<file path="config.mk">
export PLATFORM = ihp-sg13g2
export DESIGN_NAME = prism_byte_data_unstuffer
export DESIGN_NICKNAME = d
export VERILOG_FILES = /design/src/rtl/prism_byte_data_unstuffer.sv
export SDC_FILE = /design/constraint.sdc
export NUM_CORES = 1
export LEC_CHECK = 0
export ABC_AREA = 1
export BUFFER_PORTS_ARGS = -buffer_cell sg13g2_buf_2
export CORE_MARGIN = 18
export CORE_UTILIZATION = 60
export DETAILED_ROUTE_END_ITERATION = 16
export GPL_ROUTABILITY_DRIVEN = 0
export MAX_ROUTING_LAYER = Metal4
export PLACE_DENSITY = 0.84
export SLEW_MARGIN = 10
export SYNTH_ARGS = -nofsm -noshare
export SYNTH_HDL_FRONTEND = slang
export SYNTH_SLANG_ARGS = --single-unit
</file>
<file path="constraint.sdc">
create_clock -name clock -period 5.9 [get_ports clock]
set_input_delay 0.59 -clock clock [delete_from_list [all_inputs] [get_ports clock]]
set_output_delay 0.59 -clock clock [all_outputs]
set_load 0.05 [all_outputs]
</file>
<file path="src/rtl/prism_byte_data_unstuffer.sv">
// rtl/prism_byte_data_unstuffer.sv - realigns a dense little-endian byte stream onto a destination lane offset
module prism_byte_data_unstuffer #(
  parameter int DATA_WIDTH = 64,
  parameter int OFF_WIDTH  = $clog2(DATA_WIDTH/8),
  parameter int LEN_WIDTH  = 16
) (
  input  logic                  clock,
  input  logic                  resetn,
  input  logic                  i_start,
  output logic                  o_start_ready,
  input  logic [OFF_WIDTH-1:0]  i_offset,
  input  logic [LEN_WIDTH-1:0]  i_length,
  input  logic                  i_valid,
  output logic                  i_ready,
  input  logic                  i_eof,
  input  logic [DATA_WIDTH-1:0] i_data,
  output logic                  o_valid,
  input  logic                  o_ready,
  output logic [DATA_WIDTH-1:0] o_data,
  output logic [OFF_WIDTH-1:0]  o_lsbyte,
  output logic [OFF_WIDTH-1:0]  o_msbyte,
  output logic                  o_sof,
  output logic                  o_eof,
  output logic                  o_done,
  output logic                  o_len_error
);
  localparam int N  = DATA_WIDTH / 8;
  localparam int CW = OFF_WIDTH + 1;
  localparam logic [CW-1:0]        N_LANES = CW'(N);
  localparam logic [LEN_WIDTH-1:0] N_LEN   = LEN_WIDTH'(N);

  typedef enum logic [1:0] {ST_IDLE, ST_RUN, ST_FLUSH} state_t;

  state_t                state_q, state_d;
  logic [OFF_WIDTH-1:0]  off_q;
  logic [OFF_WIDTH-1:0]  held_q;
  logic [LEN_WIDTH-1:0]  rem_q;
  logic [LEN_WIDTH-1:0]  words_q;
  logic                  first_q;
  logic [DATA_WIDTH-1:0] res_q;

  logic                  advance, need_word, take_word, beat_fire, eof_xfer;
  logic [CW-1:0]         avail, rem_cap, cnt;
  logic [OFF_WIDTH-1:0]  lsb, msb;
  logic [DATA_WIDTH-1:0] aligned, raw, beat_data, res_next;

  always_ff @(posedge clock) begin
    if (!resetn) state_q <= ST_IDLE;
    else         state_q <= state_d;
  end

  always_comb begin
    state_d = state_q;
    case (state_q)
      ST_IDLE:  if (i_start && i_length != '0) state_d = ST_RUN;
      ST_RUN: begin
        if (eof_xfer)
          state_d = ST_IDLE;
        else if (take_word && words_q == LEN_WIDTH'(1) && rem_q != LEN_WIDTH'(cnt))
          state_d = ST_FLUSH;
      end
      ST_FLUSH: if (eof_xfer) state_d = ST_IDLE;
      default:  state_d = ST_IDLE;
    endcase
  end

  always_comb begin
    o_start_ready = (state_q == ST_IDLE);
    advance       = !o_valid || o_ready;
    need_word     = first_q || (rem_q > LEN_WIDTH'(held_q));
    i_ready       = (state_q == ST_RUN) && (words_q != '0) && advance && need_word;
    take_word     = i_ready && i_valid;
    beat_fire     = take_word ||
                    ((state_q != ST_IDLE) && (rem_q != '0) && advance && !need_word);
    eof_xfer      = o_valid && o_ready && o_eof;

    avail   = N_LANES - CW'(off_q);
    rem_cap = (rem_q >= N_LEN) ? N_LANES : rem_q[CW-1:0];
    if (first_q) begin
      cnt = (rem_q >= LEN_WIDTH'(avail)) ? avail : rem_q[CW-1:0];
      lsb = off_q;
    end else begin
      // a flush beat always has rem below N, so rem_cap is the exact count
      cnt = rem_cap;
      lsb = '0;
    end
    msb = OFF_WIDTH'(CW'(lsb) + cnt - CW'(1));

    // residual is empty before the first word, so one expression covers both word beats
    aligned  = i_data << {off_q, 3'b000};
    raw      = need_word ? (res_q | aligned) : res_q;
    res_next = i_data >> {avail, 3'b000};

    beat_data = '0;
    for (int i = 0; i < N; i++) begin
      if (i >= int'(lsb) && i <= int'(msb))
        beat_data[i*8 +: 8] = raw[i*8 +: 8];
    end
  end

  always_ff @(posedge clock) begin
    if (!resetn) begin
      off_q       <= '0;
      held_q      <= '0;
      rem_q       <= '0;
      words_q     <= '0;
      first_q     <= 1'b0;
      res_q       <= '0;
      o_valid     <= 1'b0;
      o_data      <= '0;
      o_lsbyte    <= '0;
      o_msbyte    <= '0;
      o_sof       <= 1'b0;
      o_eof       <= 1'b0;
      o_done      <= 1'b0;
      o_len_error <= 1'b0;
    end else begin
      o_done      <= eof_xfer;
      o_len_error <= 1'b0;
      if (o_valid && o_ready)
        o_valid <= 1'b0;

      if (state_q == ST_IDLE && i_start) begin
        off_q   <= i_offset;
        held_q  <= '0;
        rem_q   <= i_length;
        words_q <= LEN_WIDTH'(({1'b0, i_length} + (LEN_WIDTH+1)'(N - 1)) >> OFF_WIDTH);
        first_q <= 1'b1;
        res_q   <= '0;
        if (i_length == '0)
          o_done <= 1'b1;
      end

      if (beat_fire) begin
        o_valid  <= 1'b1;
        o_data   <= beat_data;
        o_lsbyte <= lsb;
        o_msbyte <= msb;
        o_sof    <= first_q;
        o_eof    <= (rem_q == LEN_WIDTH'(cnt));
        rem_q    <= rem_q - LEN_WIDTH'(cnt);
        first_q  <= 1'b0;
        held_q   <= off_q;
      end

      if (take_word) begin
        res_q       <= res_next;
        words_q     <= words_q - LEN_WIDTH'(1);
        o_len_error <= (words_q > LEN_WIDTH'(1) && i_eof) ||
                       (words_q == LEN_WIDTH'(1) && !i_eof);
      end
    end
  end
endmodule
</file>
==> run summary, run 1 <==
Post-CTS Setup Bufs -> 0
Std-Cell Core Area -> 0.0337 mm²
Syn Inst Count -> 1,655
Synth Area per Inst -> 12.6 µm²
TAP cells -> 0
Dpl hpwl -> 47.2 mm
Post-cts sizing count -> 0
Ys Warns -> 1
Die Width -> 222 µm
Share of layout cells above drive strength 1 -> 11.3%
DRC viols -> 0
Wire per inst -> 27.9 µm
Largest net degree at the start of global routing -> 17
Max Slew Vio Count -> 0
Worst Setup End Kind -> flop
CTS Buf Count -> 49
Total Wirelength -> 58.3 mm
Overflow after GRT -> 0
Initial core utilization -> 61.6%
Final setup vio count -> 0
Clock-pin slew on the worst setup and hold paths -> 0.03 ns
Port buffer count -> 165
CTS Buffer Depth -> 3
Failing checks -> max-fanout violations
Clock Tree Root -> buf_8
Max-fanout violation count -> 1
Netlist cell types -> 32
P_leak -> 653 nW
Fillers -> 1,643
Worst Path Max Fanout -> 8
H-Tree Depth -> 5
CTS Sinks -> 172
Yosys top cell by area -> dfrbpq_1
WP data required -> 6.14 ns
Mapped Area -> 0.0208 mm²
Final Hold Fails -> 0
Final core occ -> 75.1%
Total iterations of the first detailed-routing run -> 5
Startpoint Class -> flop
Tcrit/Tclk final -> 51.5%
Drt via density -> 6.29
Cell area after placement -> 0.0237 mm²
Critical Path Max Stage Delay -> 0.30 ns
Layout Nets -> 2,167
Max Cap Violations -> 0
Fin crit period -> 3.04 ns
Synth top cells by count -> 350 x nand2_1, 212 x o21ai_1, 208 x a21oi_1, 172 x dfrbpq_1, 170 x inv_1
Final non-filler cell area -> 0.0253 mm²
Initial antenna violation count -> 0
CTS tree -> done
Unrepaired setup endpoints after global routing -> false
PwrDens -> 162 mW/mm²
Most numerous cell in the Yosys netlist -> nand2_1
I/O pins -> 166
Setup TNS -> 0 ns
Slew Limit Headroom -> 77.1%
Skew final -> 0.00937 ns
Worst min path class -> reg -> reg
Status -> complete, but fails checks
Number of global-route vias before repair -> 12,700
Critical-path cell list -> nor2_1 > nand2_2 > nor2_1 > nand2_1 > nor2_1 > nand2_2 > nor2_1 > nor4_1 > nand2_1 > nand2_2 > inv_1 > nor2_1 > buf_1 > inv_2 > nor2_1 > o21ai_1 > o21ai_1
Clock Latency Late Sink -> 0.38 ns
CP arrival -> 3.28 ns
Top post-synthesis cells by area -> dfrbpq_1 41%, nand2_1 12%, o21ai_1 9.3%
Main synth FF type -> dfrbpq_1
Critical path's slowest cell -> nor2_1
Max Fclk -> 0.329 GHz
Worst Tran Pin Value -> 0.574 ns
Die area -> 0.0493 mm²
Seq/Total Area, Yosys -> 40.6%
VDD IR max -> 7810 µV
Hold buffers post-CTS -> 0
Via Count -> 13,100
All-Layer GR Usage -> 21.3%
Synth Register Bits -> 172
Post-synth top area share -> 40.6%
Core Rows -> 48
Most used cell, CP -> nor2_1
Area Growth Syn to Fin -> 21.8%
Die H -> 222 µm
Antenna Nets Post-Route -> 0
Critical path class -> reg -> reg
N_diodes -> 0
Initial DRC count -> 1,359
Wire length of the first global-routing pass -> 87.5 mm
[kinds of logic (layout without fill, tap and decap cells)]
logic type,Yosys count,count (layout),share of synthesized area (%)
AO/OA/AOI/OAI,501,501,22.9
XOR/XNOR,18,18,1.26
buffers and inverters,277,539,8.38
flip-flops,172,172,40.6
multiplexers,12,12,1.05
other,1,172,0.0349
AND/OR/NAND/NOR,674,674,25.8
[flip-flops by register name (all words and copies together) (netlist names), 2 cells and up]
name      cells
held_q        3
o_data       64
o_lsbyte      3
o_msbyte      3
off_q         3
rem_q        16
res_q        56
state_q       2
words_q      16
[where the power goes]
part           switching, mW  internal [mW]
combinational          0.787          0.327
clock                  0.410          0.811
sequential            0.0465           1.71
total                   1.24           2.85
[layout make-up]
| cell class | instances | area, µm² | share of cell area (%) |
|---|---|---|---|
| Sequential cell | 172 | 8430 | 33.3 |
| Tie cell | 172 | 1250 | 4.93 |
| Multi-Input combinational cell | 1205 | 10600 | 41.9 |
| Clock buffer | 49 | 1500 | 5.94 |
| Timing Repair Buffer | 306 | 2520 | 9.96 |
| Inverter | 172 | 940 | 3.71 |
| Clock inverter | 12 | 65.3 | 0.258 |
[metrics by stage]
stage	instances	setup slack (ns)	power [mW]	hold WS (ns)
CTS	2088	3.02	4.05	0.291
global route	2088	2.72	4.24	0.307
floorplan	1826	3.37	2.50	0.268
detailed placement	2027	3.00	2.83	0.283
finish	2088	2.86	4.09	0.289
global placement	2027	3.06	2.81	0.281
[cells in the final DEF (no fill, tap or decap), types with 17 or more instances in the layout]
master and n:
a21o_1 18, a21oi_1 208, a22oi_1 52, buf_1 141, buf_2 165, buf_8 33, dfrbpq_1 172, inv_1 182
nand2_1 350, nand2b_1 36, nand3_1 70, nor2_1 127, nor3_1 20, o21ai_1 212, tiehi 172, xnor2_1 17
[layer usage]
metal / routed length [µm] / vias to the layer above / GRT usage, %
Metal5: 0 / - / -
Metal4: 6030 / 0 / 1.72
Metal3: 26500 / 822 / 25.0
Metal2: 25800 / 5996 / 36.1
Metal1: - / 6318 / -
[final timing paths]
check	from	to	slack, ns	cells past startpoint
worst max-delay path	rem_q[7]	o_data[3]	2.86	17
worst min-delay path	o_data[6]	o_data[6]	0.29	2
worst max register to register	rem_q[7]	o_data[3]	2.86	17
worst min register to register	o_data[6]	o_data[6]	0.29	2
[critical path: cells and delay by family, from the launching register on]
family	cells	cell delay (ns)
AOI/OAI and AO/OA	2	0.29
DFF	1	0.22
buffers and inverters	3	0.63
and+or+nand+nor	12	1.75
Note: power is estimated with default switching activity, not from simulation.
==> run 2, diff against run 1 <==
Settings changed: ABC_AREA 1 to 0, CORE_UTILIZATION 60 to 54, PLACE_DENSITY 0.84 to 0.79.
Clock period 5.9 ns to 2.7 ns, I/O delays scaled along.
==> run 2 against run 1 <==
The flow still finishes with violations (max-fanout violations); clock power up 120%; via count is 2.4% lower; final area rose by 1.1%; clock skew rose by 0.0016 ns; register-to-register slack got worse by 2.7 ns; hold slack lost 0.22 ns; sequential share of layout area decreased by 0.35 points; first-iteration DRC count decreased by 16%; global-route usage is 2.1 points lower; count of clock-buffer cells in the layout unchanged; fmax rose by 20%; die area grew 12%; critical path type unchanged; critical endpoint is now o_data[17].
==> run summary, run 2 <==
Status -> complete, but fails checks
Failing checks -> max-fanout violations
Core Rows -> 52
Combinational power share -> 19.9%
Total Wirelength -> 58.9 mm
All-Layer GR Usage -> 19.2%
Hold buffers post-CTS -> 0
Startpoint Class -> flop
Overflow after GRT -> 0
Largest family of logic cells by synthesized area -> simple AND/OR/NAND/NOR gates
Top reg by flops -> o_data
Max Slew Vio Count -> 0
Seq/Total Area, Yosys -> 39.5%
CTS Buffer Depth -> 3
Worst min path class -> in -> reg
N_diodes -> 0
Clock Latency Late Sink -> 0.38 ns
Number of global-route vias before repair -> 12,500
CP arrival -> 2.76 ns
Drt via density -> 6.63
DRC viols -> 0
Final WS setup -> 0.177 ns
Worst hold slack -> 0.0686 ns
Most common cell after layout, fill and taps aside -> a21oi_1
WP data required -> 2.94 ns
Synth top cells by count -> 198 x a21oi_1, 181 x nand2_1, 172 x dfrbpq_1, 143 x o21ai_1, 111 x nor2_1
Post-CTS Setup Bufs -> 0
Top post-synthesis cells by area -> dfrbpq_1 39%, a21oi_1 8.4%, nand2_1 6.2%
Most numerous cell in the Yosys netlist -> a21oi_1
Main synth FF type -> dfrbpq_1
Clock Tree Root -> buf_8
Share of layout cells above drive strength 1 -> 12.3%
Multi-input logic area -> 0.0114 mm²
CTS tree -> done
Worst Setup End Kind -> flop
VDD IR max -> 15,900 µV
Fillers -> 2,070
Max Cap Violations -> 0
Yosys top cell by area -> dfrbpq_1
Post-synthesis compound-gate area fraction -> 20.6%
Mapped Area -> 0.0213 mm²
Largest net degree at the start of global routing -> 17
Simple-gate share of the synthesized area -> 25.2%
Wire length of the first global-routing pass -> 88.1 mm
Area share of xor/xnor cells in the synthesized design -> 1.84%
Synth Area per Inst -> 14.1 µm²
Final Hold Fails -> 0
CTS Sinks -> 172
Post-synth top area share -> 39.5%
Die Width -> 235 µm
Clock-pin slew on the worst setup and hold paths -> 0.03 ns
Sequential cell area -> 0.00843 mm²
PwrDens -> 313 mW/mm²
TAP cells -> 0
Cell area after placement -> 0.0240 mm²
Netlist cell types -> 36
Max Fclk -> 0.396 GHz
Setup TNS -> 0 ns
Largest regs -> o_data (64), res_q (56)
Switching power -> 2.07 mW
Net Sw Frac -> 25.8%
Internal power -> 5.93 mW
Total iterations of the first detailed-routing run -> 5
Final non-filler cell area -> 0.0256 mm²
Port buffer count -> 165
Dpl hpwl -> 47.5 mm
Final setup vio count -> 0
I/O pins -> 166
Sequential fraction of design power -> 46.8%
Tcrit/Tclk final -> 93.4%
Clk pwr share -> 33.3%
Layout Nets -> 2,013
Antenna Nets Post-Route -> 0
Post-cts sizing count -> 0
CTS Buf Count -> 49
Std-Cell Core Area -> 0.0390 mm²
Ys Warns -> 1
Setup slack at placement -> 0.277 ns
Most frequent cells in the layout -> 198 x a21oi_1, 181 x nand2_1, 172 x dfrbpq_1, 172 x tiehi, 169 x buf_2
Area Growth Syn to Fin -> 19.8%
Syn Inst Count -> 1,518
Initial antenna violation count -> 0
Worst Path Max Fanout -> 8
Die area -> 0.0551 mm²
Max-fanout violation count -> 1
H-Tree Depth -> 5
P_leak -> 961 nW
Die H -> 235 µm
Worst Tran Pin Value -> 0.586 ns
Skew final -> 0.0110 ns
Via Count -> 12,800
R2R setup slack -> 0.18 ns
Slew Limit Headroom -> 76.6%
Wire per inst -> 30.5 µm
Mux cell area share after synthesis -> 5.70%
Initial core utilization -> 54.8%
Max reg flops -> 64
Initial DRC count -> 1,136
Unrepaired setup endpoints after global routing -> false
Critical path class -> reg -> reg
Fin crit period -> 2.52 ns
Synth Register Bits -> 172
[run 2: cell types whose count changed after synthesis, sizes merged, moves of 8 or more]
cell | previous run | this run
a22oi | 52 | 74
and2 | 7 | 44
buf | 105 | 148
inv | 172 | 37
mux2 | 12 | 67
nand2 | 358 | 182
nand2b | 36 | 19
nand3 | 70 | 104
nor2 | 132 | 113
nor3 | 22 | 35
nor4 | 10 | 25
o21ai | 212 | 143
or4 | 0 | 23
xor2 | 1 | 9
[run 2: routing by layer]
layer	global-route usage (%)	up-vias	wire length, µm
Metal2	32.9	5998	27000
Metal5	-	-	0
Metal4	1.17	0	4470
Metal3	22.6	689	27500
Metal1	-	6139	-
[run 2: stage by stage]
step           power (mW)  utilization [%]  instances
3_5_place_dp         5.31             61.6       1873
5_1_grt              8.25             65.6       1934
3_3_place_gp         5.28             61.6       1873
2_1_floorplan        4.84                -       1689
6_report             8.00             65.6       1934
4_1_cts              7.96             65.6       1934
[run 2: final timing paths]
| kind | cells past startpoint | endpoint | from |
|---|---|---|---|
| hold / removal | 3 | off_q[2] | i_offset[2] |
| setup reg to reg | 11 | o_data[17] | rem_q[6] |
| hold reg to reg | 2 | o_data[29] | o_data[29] |
| setup / recovery | 11 | o_data[17] | rem_q[6] |
[run 2: cell type report]
| type | count | share of cell area [%] |
|---|---|---|
| Multi-Input combinational cell | 1160 | 44.6 |
| Sequential cell | 172 | 32.9 |
| Timing Repair Buffer | 332 | 10.7 |
| Clock buffer | 49 | 5.88 |
| Tie cell | 172 | 4.88 |
| Inverter | 37 | 0.809 |
| Clock inverter | 12 | 0.255 |
[run 2: power groups by stage]
| stage | logic [mW] | clock network, mW | registers (mW) |
|---|---|---|---|
| 6_report | 1.59 | 2.66 | 3.74 |
| 4_1_cts | 1.55 | 2.67 | 3.74 |
| 3_3_place_gp | 1.51 | 0 | 3.76 |
| 3_5_place_dp | 1.54 | 0 | 3.77 |
| 5_1_grt | 1.71 | 2.78 | 3.75 |
| 2_1_floorplan | 0.957 | 0 | 3.88 |
[run 2: cell families (layout without fill, tap and decap cells)]
kind of cell / count (synthesis) / count (layout)
mux: 67 / 67
other cells: 1 / 172
buf+inv: 185 / 430
xor+xnor: 27 / 27
compound gates: 452 / 452
simple gates: 614 / 614
flops: 172 / 172
[run 2: critical path: stages (launching register included)]
cell      delay (ns)
dfrbpq_1        0.23
nor4_2          0.33
nand4_1         0.17
buf_1           0.19
a21oi_2         0.14
buf_1           0.17
mux2_1          0.15
nand3_1         0.26
a221oi_1        0.30
buf_1           0.22
or4_1           0.14
o21ai_1         0.07
==> run 3, diff against run 2 <==
==> constraint.sdc (replaced) <==
create_clock -name clock -period 2.7 [get_ports clock]
set_input_delay 0.405 -clock clock [delete_from_list [all_inputs] [get_ports clock]]
set_output_delay 0.405 -clock clock [all_outputs]
set_load 0.05 [all_outputs]
==> run 3 against run 2 <==
The flow still finishes with violations (max-fanout violations); combinational power barely moved; register-to-register slack improved by 0.07 ns; hold slack improved by 0.15 ns; non-clock buffer count up 4; total power hardly changed; final area is 0.11% higher; wire length decreased by 0.29%; count of clock-buffer cells in the layout did not move; critical path type unchanged; critical endpoint is now rem_q[3]; largest power group unchanged.
==> run summary, run 3 (synthesized netlist as in run 2, its figures left out) <==
Worst hold slack -> 0.217 ns
WP data required -> 2.94 ns
Die H -> 235 µm
Share of layout cells above drive strength 1 -> 12.4%
Skew final -> 0.00947 ns
Max reg flops -> 64
TAP cells -> 0
Largest net degree at the start of global routing -> 17
Max-fanout violation count -> 1
Worst Setup End Kind -> flop
Worst min path class -> in -> reg
Drt via density -> 6.62
Wire length of the first global-routing pass -> 88.8 mm
Cell area after placement -> 0.0240 mm²
Number of global-route vias before repair -> 12,400
N_diodes -> 0
Max Cap Violations -> 0
Total Wirelength -> 58.8 mm
VDD IR max -> 8080 µV
All-Layer GR Usage -> 19.2%
CTS Buf Count -> 49
Via Count -> 12,800
Initial core utilization -> 54.8%
Max Fclk -> 0.408 GHz
CTS Sinks -> 172
Initial DRC count -> 1,336
Final setup vio count -> 0
Die area -> 0.0551 mm²
Failing checks -> max-fanout violations
Post-cts sizing count -> 0
Area Growth Syn to Fin -> 20.0%
Unrepaired setup endpoints after global routing -> false
Antenna Nets Post-Route -> 0
Clock Latency Late Sink -> 0.38 ns
Worst Tran Pin Value -> 0.628 ns
Worst Path Max Fanout -> 8
H-Tree Depth -> 5
CP arrival -> 2.69 ns
Clock Tree Root -> buf_8
Most frequent cells in the layout -> 198 x a21oi_1, 181 x nand2_1, 173 x buf_2
CTS Buffer Depth -> 3
DRC viols -> 0
Final Hold Fails -> 0
Core Rows -> 52
Dpl hpwl -> 47.6 mm
Most common cell after layout, fill and taps aside -> a21oi_1
Port buffer count -> 165
PwrDens -> 312 mW/mm²
Clock-pin slew on the worst setup and hold paths -> 0.03 ns
Fin crit period -> 2.45 ns
Die Width -> 235 µm
Slew Limit Headroom -> 74.9%
I/O pins -> 166
Critical path class -> reg -> reg
Final non-filler cell area -> 0.0256 mm²
CTS tree -> done
Post-CTS Setup Bufs -> 0
Largest regs -> o_data (64), res_q (56)
Top reg by flops -> o_data
P_leak -> 963 nW
Final core occ -> 65.7%
Setup TNS -> 0 ns
Status -> complete, but fails checks
Tcrit/Tclk final -> 90.7%
Initial antenna violation count -> 0
Hold buffers post-CTS -> 0
Layout Nets -> 2,017
Max Slew Vio Count -> 0
Total iterations of the first detailed-routing run -> 5
Wire per inst -> 30.3 µm
Std-Cell Core Area -> 0.0390 mm²
Fillers -> 2,034
Startpoint Class -> flop
Overflow after GRT -> 0
==> run 3: changes by cell type in the layout (fill, tap and decap cells not counted), sizes merged <==
cell | previous run | this run
buf | 381 | 385
==> run 3: path summary, 6_finish.rpt <==
path	from	to	slack, ns	cells after the start
max	rem_q[6]	rem_q[3]	0.25	11
max reg2reg	rem_q[6]	rem_q[3]	0.25	11
min	i_offset[1]	off_q[1]	0.22	3
min reg2reg	o_data[30]	o_data[30]	0.28	2
==> run 3: per-layer routing <==
layer | up-vias | global-route usage [%] | routed length [µm]
Metal5 | - | - | 0
Metal1 | 6149 | - | -
Metal3 | 717 | 22.7 | 27300
Metal2 | 5956 | 33.4 | 27300
Metal4 | 0 | 0.468 | 4200
==> run 3: report_power, final <==
group	switching (mW)	total, mW	internal [mW]
Clock	0.893	2.67	1.77
Sequential	0.0807	3.75	3.66
Combinational	1.09	1.59	0.497
==> run 3: metrics by stage <==
step           total power, mW  setup WS [ns]  cells
2_1_floorplan             4.84          0.851   1689
6_report                  8.00          0.250   1938
3_3_place_gp              5.28          0.437   1877
3_5_place_dp              5.31          0.332   1877
5_1_grt                   8.26          0.117   1938
4_1_cts                   7.96          0.345   1938
==> run 3: critical path: stages, from the launching register on <==
cell and delay [ns]:
dfrbpq_1 0.23, nor4_2 0.30, nand4_1 0.16, buf_1 0.19, nor2_2 0.16, a21o_1 0.21
inv_4 0.07, a221oi_1 0.52, buf_2 0.26, a22oi_1 0.07, nand2b_1 0.10, o21ai_1 0.05
==> run 3: area by class of cell <==
type                            count  area (µm²)  area share [%]
Timing Repair Buffer              336        2760            10.8
Inverter                           37         207           0.808
Multi-Input combinational cell   1160       11400            44.5
Sequential cell                   172        8430            32.9
Tie cell                          172        1250            4.88
Clock inverter                     12        65.3           0.255
Clock buffer                       49        1500            5.87
